==> config.mk <==
export PLATFORM = ihp-sg13g2
export DESIGN_NAME = led_matrix_ctrl
export DESIGN_NICKNAME = d
export VERILOG_FILES = /design/src/rtl/led_pkg.sv /design/src/rtl/led_pulse_stretch.sv /design/src/rtl/led_matrix_ctrl.sv
export SDC_FILE = /design/constraint.sdc
export NUM_CORES = 1
export LEC_CHECK = 0
export ABC_CLOCK_PERIOD_IN_PS = 1650
export BUFFER_PORTS_ARGS = -buffer_cell sg13g2_buf_4
export CAP_MARGIN = 20
export CORE_MARGIN = 17
export CORE_UTILIZATION = 40
export CTS_CLUSTER_SIZE = 4
export DETAILED_ROUTE_END_ITERATION = 10
export GPL_ROUTABILITY_DRIVEN = 0
export PLACE_DENSITY_LB_ADDON = 0.12
export SKIP_LAST_GASP = 1
export SYNTH_ARGS = -nofsm -noshare
export SYNTH_HDL_FRONTEND = slang
export SYNTH_SLANG_ARGS = --single-unit
==> constraint.sdc <==
create_clock -name clk -period 1.65 [get_ports clk]
set_input_delay 0.0825 -clock clk [delete_from_list [all_inputs] [get_ports clk]]
set_output_delay 0.0825 -clock clk [all_outputs]
set_load 0.01 [all_outputs]
==> src/rtl/led_pkg.sv <==
// rtl/led_pkg.sv - shared LED mode encodings and mode decode helper
package led_pkg;

    typedef enum logic [2:0] {
        MODE_OFF  = 3'd0,
        MODE_SLOW = 3'd1,
        MODE_FAST = 3'd2,
        MODE_ON   = 3'd3,
        MODE_ACT  = 3'd4,
        MODE_NACT = 3'd5
    } led_mode_e;

    // Encodings 6 and 7 are reserved and read as off.
    function automatic logic decode_mode(
        input logic [2:0] mode,
        input logic       slow_tap,
        input logic       fast_tap,
        input logic       flash
    );
        logic lit;
        case (mode)
            MODE_SLOW: lit = slow_tap;
            MODE_FAST: lit = fast_tap;
            MODE_ON:   lit = 1'b1;
            MODE_ACT:  lit = flash;
            MODE_NACT: lit = ~flash;
            default:   lit = 1'b0;
        endcase
        return lit;
    endfunction

endpackage

==> src/rtl/led_pulse_stretch.sv <==
// rtl/led_pulse_stretch.sv - retriggerable stretcher turning 1-clock activity strobes into visible flashes
module led_pulse_stretch #(
    parameter int STRETCH_CYC = 4194304
) (
    input  logic clk,
    input  logic rst,
    input  logic act,
    output logic active
);

    localparam int CNT_W = $clog2(STRETCH_CYC + 1);

    logic [CNT_W-1:0] cnt;

    // A strobe always reloads, even on the clock the count would reach zero.
    always_ff @(posedge clk or negedge rst) begin
        if (!rst) begin
            cnt <= '0;
        end else if (act) begin
            cnt <= CNT_W'(STRETCH_CYC);
        end else if (cnt != '0) begin
            cnt <= cnt - 1'b1;
        end
    end

    assign active = (cnt != '0);

endmodule

==> src/rtl/led_matrix_ctrl.sv <==
// rtl/led_matrix_ctrl.sv - row-scanned LED matrix driver with blink/activity modes and PWM dimming
module led_matrix_ctrl
    import led_pkg::*;
#(
    parameter int NUM_ROWS    = 4,
    parameter int NUM_COLS    = 4,
    parameter int SCAN_DIV    = 16384,
    parameter int BLANK_CYC   = 64,
    parameter int DUTY_W      = 4,
    parameter int SLOW_BIT    = 28,
    parameter int FAST_BIT    = 24,
    parameter int STRETCH_CYC = 4194304,
    parameter bit ROW_ACT_LOW = 1'b1,
    parameter bit COL_ACT_LOW = 1'b0
) (
    input  logic                             clk,
    input  logic                             rst,
    input  logic                             en,
    input  logic [DUTY_W-1:0]                brightness,
    input  logic [3*NUM_ROWS*NUM_COLS-1:0]   led_mode,
    input  logic [NUM_ROWS*NUM_COLS-1:0]     act,
    output logic [NUM_COLS-1:0]              scan_x,
    output logic [NUM_ROWS-1:0]              scan_y
);

    localparam int NLED   = NUM_ROWS * NUM_COLS;
    localparam int SLOT_W = $clog2(SCAN_DIV);
    localparam int ROW_W  = $clog2(NUM_ROWS);

    logic [SLOW_BIT:0]   timer;
    logic [SLOT_W-1:0]   slot;
    logic [ROW_W-1:0]    row;
    logic [NLED-1:0]     flash;
    logic                pwm_on;
    logic [NUM_COLS-1:0] col_on;
    logic [NUM_ROWS-1:0] row_on;

    for (genvar i = 0; i < NLED; i++) begin : g_led
        led_pulse_stretch #(
            .STRETCH_CYC(STRETCH_CYC)
        ) u_stretch (
            .clk   (clk),
            .rst   (rst),
            .act   (act[i]),
            .active(flash[i])
        );
    end

    // The low slot bits double as the PWM phase; the blank window guards row changeover.
    always_comb begin
        col_on = '0;
        row_on = en ? (NUM_ROWS'(1) << row) : '0;
        pwm_on = en && (int'(slot) >= BLANK_CYC) && (slot[DUTY_W-1:0] < brightness);
        for (int c = 0; c < NUM_COLS; c++) begin
            col_on[c] = pwm_on && decode_mode(led_mode[3*(int'(row)*NUM_COLS + c) +: 3],
                                              timer[SLOW_BIT], timer[FAST_BIT],
                                              flash[int'(row)*NUM_COLS + c]);
        end
    end

    always_ff @(posedge clk or negedge rst) begin
        if (!rst) begin
            timer  <= '0;
            slot   <= '0;
            row    <= '0;
            scan_x <= {NUM_COLS{COL_ACT_LOW}};
            scan_y <= {NUM_ROWS{ROW_ACT_LOW}};
        end else begin
            timer <= timer + 1'b1;
            slot  <= slot + 1'b1;
            if (slot == SLOT_W'(SCAN_DIV - 1)) begin
                row <= (row == ROW_W'(NUM_ROWS - 1)) ? '0 : row + 1'b1;
            end
            scan_x <= col_on ^ {NUM_COLS{COL_ACT_LOW}};
            scan_y <= row_on ^ {NUM_ROWS{ROW_ACT_LOW}};
        end
    end

endmodule

Word-level counts from Yosys, hierarchy flattened
Index checks and enable logic that the tools add are counted.
{"block": "op_classes", "n_div": 0, "muxes": 49, "n_reduce_logical": 38, "n_mul": 4, "n_eq_ne": 22, "n_shift": 5, "magnitude_cmp": 6, "bitwise_logic": 5, "add_sub_neg": 22}
{"operator": "2-to-1 mux 23 bit", "count": 32}
{"operator": "nonzero test 23 bit", "count": 16}
{"operator": "subtractor 23 x 1 -> 23 bit, second input constant", "count": 16}
{"operator": "indexed part select 48 x 32 -> 3 bit", "count": 3}
{"operator": "multiplier 3 x 32 -> 32 bit, first input constant", "count": 3}
{"operator": "indexed part select 48 x 7 -> 3 bit", "count": 1}
{"operator": "nonzero test 2 bit", "count": 16}
{"operator": "adder 29 x 1 -> 29 bit, second input constant", "count": 1}
{"operator": "== test 3 x 2 -> 1 bit, second input constant", "count": 8}
{"operator": "== test 3 bit, second input constant", "count": 8}
{"operator": "one-hot mux 1 bit (5 select lines)", "count": 4}
{"operator": "< comparator 5 bit, second input constant", "count": 3}
{"operator": "adder 14 x 1 -> 14 bit, second input constant", "count": 1}
{"operator": "== test 14 bit, second input constant", "count": 1}
{"operator": ">= comparator 14 x 7 -> 1 bit, second input constant", "count": 1}
{"operator": "binary-select mux 1 bit (select 4 bit)", "count": 3}
{"operator": "== test 3 x 1 -> 1 bit, second input constant", "count": 4}
{"operator": "adder 4 x 2 -> 5 bit, second input constant", "count": 2}
{"operator": "2-to-1 mux 1 bit", "count": 7}
{"operator": "logical AND 1 bit", "count": 6}
{"operator": "adder 4 x 1 -> 5 bit, second input constant", "count": 1}
{"operator": "< comparator 4 x 5 -> 1 bit, second input constant", "count": 1}
{"operator": "< comparator 4 bit", "count": 1}
{"operator": "multiplier 2 x 2 -> 4 bit, first input constant", "count": 1}
{"operator": "other kinds (8)", "count": 11}
{"block": "word_totals", "mem_bits_rw": 0, "register_bits": 421, "output_inout_bits": 8, "wordCells": 172, "n_memories": 0, "latch_bits": 0, "inputBits": 71, "rom_bits": 0}

Longest topological paths before layout
Gate-level depths: netlist (run 1).
{"block": "depth", "word_depth": 7, "mapped_depth": 13}

Cells and area by module
A second synthesis (run 1) with hierarchy kept.
{"block": "hier_totals", "cells_unflattened": 2225, "area_unflattened_um2": 39526.6}
{"mod": "led_pulse_stretch", "area_each_um2": 2164.6, "instances": 16, "cells_each": 125}
{"mod": "led_matrix_ctrl", "area_each_um2": 4893.3, "instances": 1, "cells_each": 225}

Worst setup path after synthesis (run 1)
Ideal clock, no wire load.
{"block": "synth_path", "path_kind": "register to register", "start": "register g_led[14].u_stretch.cnt[0]", "end": "register g_led[14].u_stretch.cnt[16]", "path_slack_ns": 0.083, "period_less_slack_ns": 1.567, "setup_ns": 0.124, "arrival_time_ns": 1.443, "path_stages_with_launch": 13, "n_path_buf": 5, "cell_sequence": "dfrbpq_1 > buf_4 > or4_1 > buf_2 > or3_1 > buf_4 > a21o_1 > buf_4 > or4_1 > buf_2 > nor4_1 > xnor2_1 > nor2_1"}
{"block": "synth_via", "elab_chain_cells": 3, "elab_cells_between_ends": 5}
{"element": "start: declaration", "line": "led_pulse_stretch.sv:13", "source": "logic [CNT_W-1:0] cnt;"}
{"element": "start signal: assignment", "line": "led_pulse_stretch.sv:20", "source": "cnt <= CNT_W'(STRETCH_CYC);"}
{"element": "start signal: assignment", "line": "led_pulse_stretch.sv:22", "source": "cnt <= cnt - 1'b1;"}
{"element": "subtractor 23 x 1 -> 23 bit", "line": "led_pulse_stretch.sv:22"}
{"element": "2-to-1 mux 23 bit", "line": "led_pulse_stretch.sv:21", "source": "end else if (cnt != '0) begin"}
{"element": "2-to-1 mux 23 bit", "line": "led_pulse_stretch.sv:19", "source": "end else if (act) begin"}
Parallel ways exist; a longest one is shown, timed or not. The select of a mux whose other input is x is not followed.
A chain may end at the register's enable or synchronous reset.

Worst setup path in the final report (run 1)
{"block": "layout_path", "start": "register g_led[15].u_stretch.cnt[9]", "end": "register g_led[15].u_stretch.cnt[21]"}
{"block": "layout_via", "elab_chain_cells": 3, "elab_cells_between_ends": 5}
{"element": "start: declaration", "line": "led_pulse_stretch.sv:13"}
{"element": "start signal: assignment", "line": "led_pulse_stretch.sv:20"}
{"element": "start signal: assignment", "line": "led_pulse_stretch.sv:22"}
{"element": "subtractor 23 x 1 -> 23 bit", "line": "led_pulse_stretch.sv:22"}
{"element": "2-to-1 mux 23 bit", "line": "led_pulse_stretch.sv:21"}
{"element": "2-to-1 mux 23 bit", "line": "led_pulse_stretch.sv:19"}
Parallel ways exist; a longest one is shown, timed or not. The select of a mux whose other input is x is not followed.

==> impl_metrics.tcl, run 1 <==
set metrics [dict create \
    p_leak_uw 3.47 \
    num_rows 81 \
    syn-instance-count 2235 \
    ff2ff_setup_slack_ps 110 \
    drive_above_1_share 0.123 \
    netlist_top_cells_area "dfrbpq_1 (53%), nor2_1 (5.4%), xnor2_1 (4.1%)" \
    cts-buffers-inserted 123 \
    r2r-end "g_led[15].u_stretch.cnt[21]" \
    die-area_um2 119000 \
    tritoncts "built" \
    synth_common_cells "dfrbpq_1 (421), nor2_1 (286), buf_1 (201), a21oi_1 (167), o21ai_1 (122)" \
    irDropWorstVdd_v 0.0124 \
    syn_area_um2 38700 \
    synth_comb_area_leader "simple AND/OR/NAND/NOR gates" \
    setup_viol_count_final 0 \
    drv_fanout 1 \
    vias 14700 \
    die_height_um 345 \
    synth_compound_area_frac 0.0748 \
    min_path_cells 4 \
    synth_xor_area_frac 0.0728 \
    max_freq_mhz 647 \
    ys_warn_count 1 \
    status "finished with violations" \
    path_clk_slew_ps 20 \
    clk_path_buf_depth 3 \
    cts_sinks 421 \
    total_power_uw 43600 \
    worstMarginPinSlew_ps 411 \
    final_util 0.474 \
    tns_ps 0 \
    synth-main-ff-cell "dfrbpq_1" \
    wl_per_cell_um 24.1 \
    worstPathArrival_ps 1770 \
    taps 0 \
    num_io_pins 79 \
    endpoint_kind "register" \
    grt_antenna_before_repair 0 \
    rsz0062_at_grt "true" \
    route.metal4.wl_um 167 \
    synth_nets 2306 \
    critPathMaxFanout 5 \
    drc_errors 0 \
    die_x_um 345 \
    nNetsFinal 2428 \
    fillers 5344 \
    synth_cell_types 37 \
    totalWireLength_mm 56.9 \
    clk_latency_ps 360 \
    synth-seq-cells 421 \
    violations "max-fanout violations" \
    synth_mux_area_frac 0.0165 \
    synth_top_area_cell "dfrbpq_1" \
    root_buffer "buf_16" \
    drv_cap 0 \
    yosys.area_share.simple 0.235 \
    path_class "register to register" \
    io_buffers 78 \
    slew_headroom 0.836 \
    rr_worst_depth 7 \
    power_density_nw_per_um2 967 \
    hold_viol 0 \
    dr_wl_metal3_mm 24.7 \
    initial_utilization 0.407 \
    min_period_ps 1540 \
    grt_max_degree 17 \
    metal2Wirelength_mm 32.1 \
    critPathLaunchType "register" \
    timing.final.crit_share 0.936 \
    grt_first_pass_wirelength_mm 94.9 \
    synth-seq-area-share 0.533 \
    core_um2 95100 \
    min-delay-start "led_mode[4]" \
    synth.avg_cell_area_um2 17.3 \
    hold_class "input port to register" \
    skew_ps 29.0 \
    dpl_worst_slack_ps -14.6 \
    grt.total_usage 0.0642 \
    grt_overflow 0 \
    grt_pass1_vias 15800 \
    synth_most_common_cell "dfrbpq_1" \
    initialDrtViolationCount 528 \
    synthToLayoutAreaGrowth_pct 16.6 \
    antenna_cells 0 \
    holdPathEnd "scan_x[1]" \
    finalMaxSlewViolations 0 \
    htree_levels 4 \
    r2r-start "g_led[15].u_stretch.cnt[9]" \
    required_ps 1880 \
    fin_ws_ps 105 \
    synth_top_area_share 0.533 \
    drtAntennaViolNets 0 \
    hpwl_mm 41.5 \
    firstDrtPassIters 4 \
    viasPerCell 6.22 \
]
## critical path, cell delays in order, from the launching register on
cell and delay [ps]:
dfrbpq_1 210, or4_1 260, nand3b_1 200, or2_1 200
nor4_2 140, nor2b_1 180, mux2_1 180, nor2b_1 70
## logic make-up (layout without fill, tap and decap cells)
kind of cell	Yosys count	count (layout)
AND/OR/NAND/NOR	955	955
flip-flops	421	421
XOR/XNOR	194	194
buffers and inverters	331	459
multiplexers	23	23
AO/OA/AOI/OAI	311	311
## area by class of cell
type                       instances  area (um2)  share of cell area
timing repair buffer             281        2880              0.0637
inverter                          47         256             0.00567
sequential                       421       20600               0.457
multi-input combinational       1483       15500               0.343
clock buffer                     129        5850               0.130
clock inverter                     2        12.7            0.000282
## per-stage QoR
step	area (um2)	std cells	hold slack, ps
2_1_floorplan	38700	2235	169
3_3_place_gp	38800	2206	226
3_5_place_dp	38800	2206	227
4_1_cts	45000	2356	1.54
5_1_grt	45100	2363	33.2
6_report	45100	2363	60.9
## worst max path at each step
stage / from / endpoint / slack [ps]
2_1_floorplan: g_led[14].u_stretch.cnt[0] / g_led[14].u_stretch.cnt[16] / 80
3_3_place_gp: g_led[15].u_stretch.cnt[9] / scan_x[3] / -2
3_5_place_dp: g_led[15].u_stretch.cnt[9] / scan_x[3] / -10
4_1_cts: row[1] / scan_x[3] / 3
5_1_grt: row[1] / scan_x[2] / -20
6_report: g_led[15].u_stretch.cnt[9] / g_led[15].u_stretch.cnt[21] / 110
## registers in the layout (all words and copies together), names as in the netlist
name,cells
g_led.u_stretch.cnt,368
timer,29
scan_x,4
scan_y,4
slot,14
row,2
## report_power, final
group          total (uW)  internal [uW]  switching, uW
Combinational        8350           4120           4230
Clock               15300          11300           4040
Sequential          19900          18200           1740
Total               43600          33600          10000
## repair_timing
item / CTS / global route
endpoints found under the setup margin: 1 / 13
gates resized for setup: 1 / 11
setup buffers: 0 / 7
pin swaps: 0 / 3
hold buffers: 19 / 0
endpoints found under the hold margin: 101 / 0
## placed cells by master (no fill, tap or decap), types with 5 or more instances in the layout
cell,netlist,layout
dfrbpq_1,421,420
nor2_1,286,286
a21oi_1,167,167
buf_1,201,166
buf_16,0,129
o21ai_1,122,122
xnor2_1,109,109
nand2_1,97,97
xor2_1,85,85
buf_4,24,82
nor3_1,82,80
nor2b_1,68,68
nand2b_1,65,65
or2_1,59,59
nor4_1,54,50
inv_1,47,48
nand3_1,41,41
or3_1,40,40
or4_1,39,39
nor4_2,29,33
nand4_1,25,25
dlygate4sd3_1,0,19
nand3b_1,18,18
nor3_2,13,15
and2_1,14,14
a21o_1,14,14
mux2_1,12,12
mux4_1,11,11
buf_2,56,11
a22oi_1,6,6
and4_1,5,5
and3_1,5,5
## metal layers
layer | global-route usage | up-vias | part of all wire
Metal5 | 0 | - | 0
Metal1 | - | 8039 | -
Metal4 | 0 | 0 | 0.0029
Metal2 | 0.159 | 6608 | 0.56
Metal3 | 0.103 | 56 | 0.43
(Power assumes the default switching activity.)
==> inputs of run 2 (changes only) <==
--- a/config.mk
+++ b/config.mk
@@ -9,7 +9,7 @@
 export BUFFER_PORTS_ARGS = -buffer_cell sg13g2_buf_4
 export CAP_MARGIN = 20
 export CORE_MARGIN = 17
-export CORE_UTILIZATION = 40
+export CORE_UTILIZATION = 55
 export CTS_CLUSTER_SIZE = 4
 export DETAILED_ROUTE_END_ITERATION = 10
 export GPL_ROUTABILITY_DRIVEN = 0
==> run 2 against run 1 <==
Compared with the run above:
- the run still ends with max-fanout violations unresolved
- critical path depth unchanged
- flip-flop and latch count unchanged
- sequential power about the same
- sequential share of layout area increased by 0.094 points
- global-route usage increased by 1.9 points
- die area decreased by 25%
- register-to-register slack about the same
- first-iteration DRC count increased by 18%
- final area decreased by 0.21%
- critical path type unchanged
- largest power group unchanged
==> impl_metrics.tcl, run 2 (synthesis results as in run 1) <==
set metrics [dict create \
    path_class "register to register" \
    rr_worst_depth 7 \
    p_comb_frac 0.190 \
    p_switching_uw 9970 \
    fin_area_um2 45000 \
    cp_slowest_cell "or4_1" \
    slew_headroom 0.864 \
    totalWireLength_mm 55.5 \
    power_density_nw_per_um2 965 \
    die-area_um2 89600 \
    irDropWorstVdd_v 0.0104 \
    vias 14800 \
    rsz0062_at_grt "true" \
    grt_pass1_vias 15300 \
    path_cells "or4_1 -> or3_1 -> a21o_1 -> or4_1 -> nor4_1 -> xnor2_1 -> nor2_1" \
    power_frac_seq 0.460 \
    switching_share 0.230 \
    min_period_ps 1560 \
    viasPerCell 6.29 \
    setup_viol_count_final 0 \
    initial_utilization 0.560 \
    dpl_worst_slack_ps 99.3 \
    hpwl_mm 40.4 \
    drc_errors 0 \
    finalMaxSlewViolations 0 \
    drv_fanout 1 \
    skew_ps 7.80 \
    die_x_um 299 \
    status "finished with violations" \
    antenna_cells 0 \
    clk_path_buf_depth 3 \
    cpMostUsedCell "or4_1" \
    postPlaceCellArea_um2 38800 \
    reg_top3 "g_led.u_stretch.cnt: 368 flops, timer: 29 flops, slot: 14 flops" \
    p_leak_uw 1.86 \
    firstDrtPassIters 5 \
    hold_class "input port to register" \
    drtAntennaViolNets 0 \
    io_buffers 78 \
    min_path_cells 5 \
    die_height_um 299 \
    taps 0 \
    grt_overflow 0 \
    htree_levels 4 \
    cts-buffers-inserted 123 \
    critPathLaunchType "register" \
    regMostFlops "g_led.u_stretch.cnt" \
    clockPowerShare 0.351 \
    worstMarginPinSlew_ps 341 \
    final_common_cell "dfrbpq_1" \
    required_ps 1940 \
    drive_above_1_share 0.124 \
    path_clk_slew_ps 20 \
    drv_cap 0 \
    hold_viol 0 \
    core_um2 69100 \
    initialDrtViolationCount 625 \
    max_freq_mhz 643 \
    grt_max_degree 17 \
    p_int_uw 33500 \
    fin_ws_ps 94.1 \
    root_buffer "buf_8" \
    violations "max-fanout violations" \
    critPathMaxFanout 6 \
    wl_per_cell_um 23.6 \
    clk_latency_ps 420 \
    cpPeakStageDelay_ps 270 \
    num_rows 69 \
    tritoncts "built" \
    largest_reg_flops 368 \
    grt.total_usage 0.0828 \
    cts_sinks 421 \
    num_io_pins 79 \
    layout_common_cells "dfrbpq_1 (420), nor2_1 (286), a21oi_1 (167), buf_1 (149), buf_16 (128)" \
    grt_antenna_before_repair 0 \
    endpoint_kind "register" \
    worstPathArrival_ps 1850 \
    timing.final.crit_share 0.943 \
    nNetsFinal 2418 \
    synthToLayoutAreaGrowth_pct 16.3 \
    grt_first_pass_wirelength_mm 93.2 \
]
==> run 2: cell types whose count changed in the layout (fill, tap and decap cells not counted) <==
cell           change
buf_1             -17
buf_16             -1
buf_2              +4
buf_8              +1
dlygate4sd3_1      +3
nor4_1             +3
nor4_2             -3
==> run 2: timing repair <==
action                                 in CTS  in global routing
endpoints found under the hold margin     218                  0
setup buffers                               0                  1
setup endpoints to repair                   0                 12
hold buffers                               22                  0
gates resized for setup                     0                  6
==> run 2: final timing paths <==
check / startpoint / endpoint / slack (ps)
max in group asynchronous: rst / g_led[2].u_stretch.cnt[3] / 750
max: g_led[14].u_stretch.cnt[0] / g_led[14].u_stretch.cnt[16] / 90
min in group asynchronous: rst / g_led[1].u_stretch.cnt[11] / 350
min: led_mode[20] / scan_x[2] / 70
max reg2reg: g_led[14].u_stretch.cnt[0] / g_led[14].u_stretch.cnt[16] / 90
min reg2reg: g_led[5].u_stretch.cnt[0] / g_led[5].u_stretch.cnt[0] / 280
==> run 2: cell type report <==
cell class | instances | area [um2]
multi-input cells | 1483 | 15500
repair buffers | 271 | 2840
inverters | 47 | 256
flip-flops and latches | 421 | 20600
clock inverters | 2 | 12.7
fillers | 3224 | 24100
clock buffers | 129 | 5830
==> run 2: per-layer routing <==
metal   vias to the layer above  wire [um]  GRT usage
Metal1                     8013          -          -
Metal5                        -          5          0
Metal3                      138      23000      0.126
Metal4                        2        718    0.00109
Metal2                     6648      31800      0.212
==> run 2: stage by stage <==
stage                     power, uW   util  TNS, ps  hold slack, ps  std cells
after floorplan               27300      -        0             169       2235
after global placement        27900  0.561        0             216       2199
after detailed placement      28100  0.561        0             217       2199
after CTS                     43600  0.651        0            27.7       2352
after global routing          45400  0.651    -30.5            51.2       2353
final                         43500  0.651        0            70.2       2353
==> run 2: critical path, delay by kind of cell (launching register included) <==
kind	cells	cell delay (ps)
and+or+nand+nor	5	940
AOI/OAI and AO/OA	1	170
xor gates and xnor gates	1	130
DFF	1	200
==> run 2: power groups by stage <==
stage               combinational (uW)  sequential, uW  clock (uW)
floorplan                         8040           19200           0
global placement                  7940           19900           0
detailed placement                8110           20000           0
CTS                               8240           20000       15400
global route                      9300           20300       15800
finish                            8240           20000       15200
==> inputs of run 3 (changes only) <==
--- a/config.mk
+++ b/config.mk
@@ -5,6 +5,7 @@
 export SDC_FILE = /design/constraint.sdc
 export NUM_CORES = 1
 export LEC_CHECK = 0
+export ABC_AREA = 1
 export ABC_CLOCK_PERIOD_IN_PS = 1650
 export BUFFER_PORTS_ARGS = -buffer_cell sg13g2_buf_4
 export CAP_MARGIN = 20
==> run 3 against run 2 <==
Compared with the run above:
- worst setup slack got worse by 720 ps
- synthesized area decreased by 6.7%
- non-clock buffer count increased by 835
- the flow finishes with violations (max-fanout violations, negative setup slack)
- clock skew up 3.0 ps
- global-route usage grew 3.8 points
- worst hold slack worse by 7.3 ps
- clock power is 5% higher
- power up 12%
- die area down 5.9%
- core utilization grew 18 points
- register-to-register slack lost 720 ps
==> impl_metrics.tcl, run 3 <==
set metrics [dict create \
    hpwl_mm 44.5 \
    grt.total_usage 0.121 \
    netlist_top_cells_area "dfrbpq_1 (57%), nor3_1 (5.0%), nand2_1 (4.9%)" \
    drtAntennaViolNets 0 \
    synth_cell_types 33 \
    worstPathArrival_ps 2560 \
    cp_num_cells 22 \
    num_io_pins 79 \
    rr_worst_depth 22 \
    cts-buffers-inserted 123 \
    synth.avg_cell_area_um2 16.5 \
    endpoint "g_led[13].u_stretch.cnt[18]" \
    tritoncts "built" \
    synth-seq-cells 421 \
    vias 20700 \
    io_buffers 78 \
    synth_top_area_share 0.571 \
    taps 0 \
    r2r-end "g_led[13].u_stretch.cnt[18]" \
    status "finished with violations" \
    irDropWorstVdd_v 0.0390 \
    synth-main-ff-cell "dfrbpq_1" \
    grt_first_pass_wirelength_mm 125 \
    nNetsFinal 3397 \
    core_um2 64800 \
    ff2ff_setup_slack_ps -620 \
    cp_slowest_cell "dfrbpq_2" \
    largest_reg_flops 368 \
    path_cells "nor3_2 -> buf_2 -> inv_4 -> nor2_2 -> nand2b_1 -> nor2_2 -> nand2b_2 -> nor2_2 -> nand2b_2 -> buf_2 -> nor2_2 -> nand2b_2 -> nor2_2 -> nand2_2 -> nor2_2 -> nand2_2 -> nor2_2 -> nand2_2 -> nor2_2 -> nand2_2 -> o21ai_1 -> a21oi_1" \
    totalWireLength_mm 90.0 \
    wl_per_cell_um 26.7 \
    clk_path_buf_depth 3 \
    critPathLaunchType "register" \
    cpPeakStageDelay_ps 200 \
    die_height_um 290 \
    cts_sinks 421 \
    path_class "register to register" \
    antenna_cells 0 \
    hold_viol 0 \
    grt_pass1_vias 19400 \
    rsz0062_at_grt "true" \
    critPathMaxFanout 3 \
    drv_fanout 1 \
    power_frac_seq 0.411 \
    die_x_um 290 \
    violations "max-fanout violations, negative setup slack" \
    num_rows 67 \
    endpoint_kind "register" \
    die-area_um2 84300 \
    p_comb_frac 0.263 \
    p_leak_uw 1.23 \
    skew_ps 10.8 \
    slew_headroom 0.835 \
    drv_cap 0 \
    htree_levels 4 \
    root_buffer "buf_8" \
    ys_warn_count 1 \
    min_period_ps 2270 \
    hold_slack_ps 62.9 \
    reg_top3 "g_led.u_stretch.cnt: 368 flops, timer: 29 flops, slot: 14 flops" \
    synth_nets 2260 \
    power_density_nw_per_um2 901 \
    grt_antenna_before_repair 0 \
    grt_max_degree 17 \
    tns_ps -57340 \
    r2r-start "g_led[13].u_stretch.cnt[1]" \
    p_switching_uw 12800 \
    firstDrtPassIters 5 \
    timing.final.crit_share 1.38 \
    synth_most_common_cell "dfrbpq_1" \
    regMostFlops "g_led.u_stretch.cnt" \
    p_int_uw 36000 \
    path_buf_inv 3 \
    setup_viol_count_final 278 \
    initial_utilization 0.558 \
    initialDrtViolationCount 1669 \
    synth_common_cells "dfrbpq_1 (421), inv_1 (274), nand2_1 (244), nor2_1 (213), nor3_1 (200)" \
    viasPerCell 6.13 \
    syn_area_um2 36100 \
    switching_share 0.262 \
    syn-instance-count 2189 \
    fin_ws_ps -625 \
    finalMaxSlewViolations 0 \
    synth_top_area_cell "dfrbpq_1" \
    hold_class "input port to register" \
    layout_common_cells "buf_1 (908), dfrbpq_1 (389), inv_1 (187), nor2_2 (146), buf_16 (140)" \
    drc_errors 0 \
    required_ps 1940 \
    cpLargestDelayFamily "simple AND/OR/NAND/NOR gates" \
    drive_above_1_share 0.282 \
    synthToLayoutAreaGrowth_pct 49.8 \
    synth-seq-area-share 0.571 \
    max_freq_mhz 440 \
    cp-startpoint "g_led[13].u_stretch.cnt[1]" \
    clockPowerShare 0.326 \
    grt_overflow 0 \
    cpMostUsedCell "nor2_2" \
    clk_latency_ps 420 \
    final_common_cell "buf_1" \
    worstMarginPinSlew_ps 414 \
    path_clk_slew_ps 20 \
]
## run 3: kinds of logic after synthesis
kind of cell / count (synthesis) / synth area share
AOI/OAI and AO/OA: 300 / 0.0783
xor gates and xnor gates: 183 / 0.0735
DFF: 421 / 0.571
buffers and inverters: 371 / 0.0629
and+or+nand+nor: 914 / 0.214
## run 3: worst min path at each step
stage	slack, ps	end	cells past startpoint	startpoint
finish	60	scan_x[2]	6	led_mode[43]
global route	30	scan_x[3]	5	led_mode[34]
CTS	20	scan_x[3]	5	led_mode[34]
detailed placement	220	g_led[6].u_stretch.cnt[17]	2	act[6]
global placement	220	g_led[0].u_stretch.cnt[9]	2	act[0]
floorplan	180	g_led[0].u_stretch.cnt[0]	0	rst
## run 3: worst min-delay path, delay by kind of cell
kind | cells | cell delay, ps
AND/OR/NAND/NOR | 3 | 190
AO/OA/AOI/OAI | 2 | 100
buffers and inverters | 1 | 70
## run 3: routing by layer
metal	wire length [um]	track usage
Metal5	73	0
Metal4	7880	0.00857
Metal3	31600	0.158
Metal2	50500	0.338
## run 3: cell type report
| cell class | instances | area (um2) |
|---|---|---|
| flip-flops and latches | 421 | 20700 |
| multi-input cells | 1397 | 15500 |
| fillers | 2006 | 10700 |
| repair buffers | 1106 | 10100 |
| clock buffers | 168 | 6110 |
| inverters | 277 | 1720 |
| clock inverters | 2 | 12.7 |
## run 3: power by group through the flow
stage	Clock [uW]	Sequential, uW	Combinational (uW)
2_1_floorplan	0	19400	5920
6_report	15900	20000	12800
4_1_cts	15700	19700	10100
5_1_grt	16400	20200	14000
3_3_place_gp	0	19600	7930
3_5_place_dp	0	19700	8210
## run 3: timing repair
item                                    in CTS  in global routing
pin swaps                                   99                239
resized for setup                           98                510
hold endpoints to repair                   220                  0
endpoints found under the setup margin     235                342
setup buffers                              530                232
hold buffers                                18                  0
## run 3: metrics by stage
step	total power, uW	setup WS (ps)	utilization	cell area, um2	instances
after floorplan	25300	-566	-	36900	2189
after global placement	27600	-402	0.634	41100	2682
after detailed placement	27900	-417	0.634	41100	2682
after CTS	45500	-350	0.797	51700	3387
after global routing	50600	-753	0.835	54100	3371
final	48700	-625	0.835	54100	3371
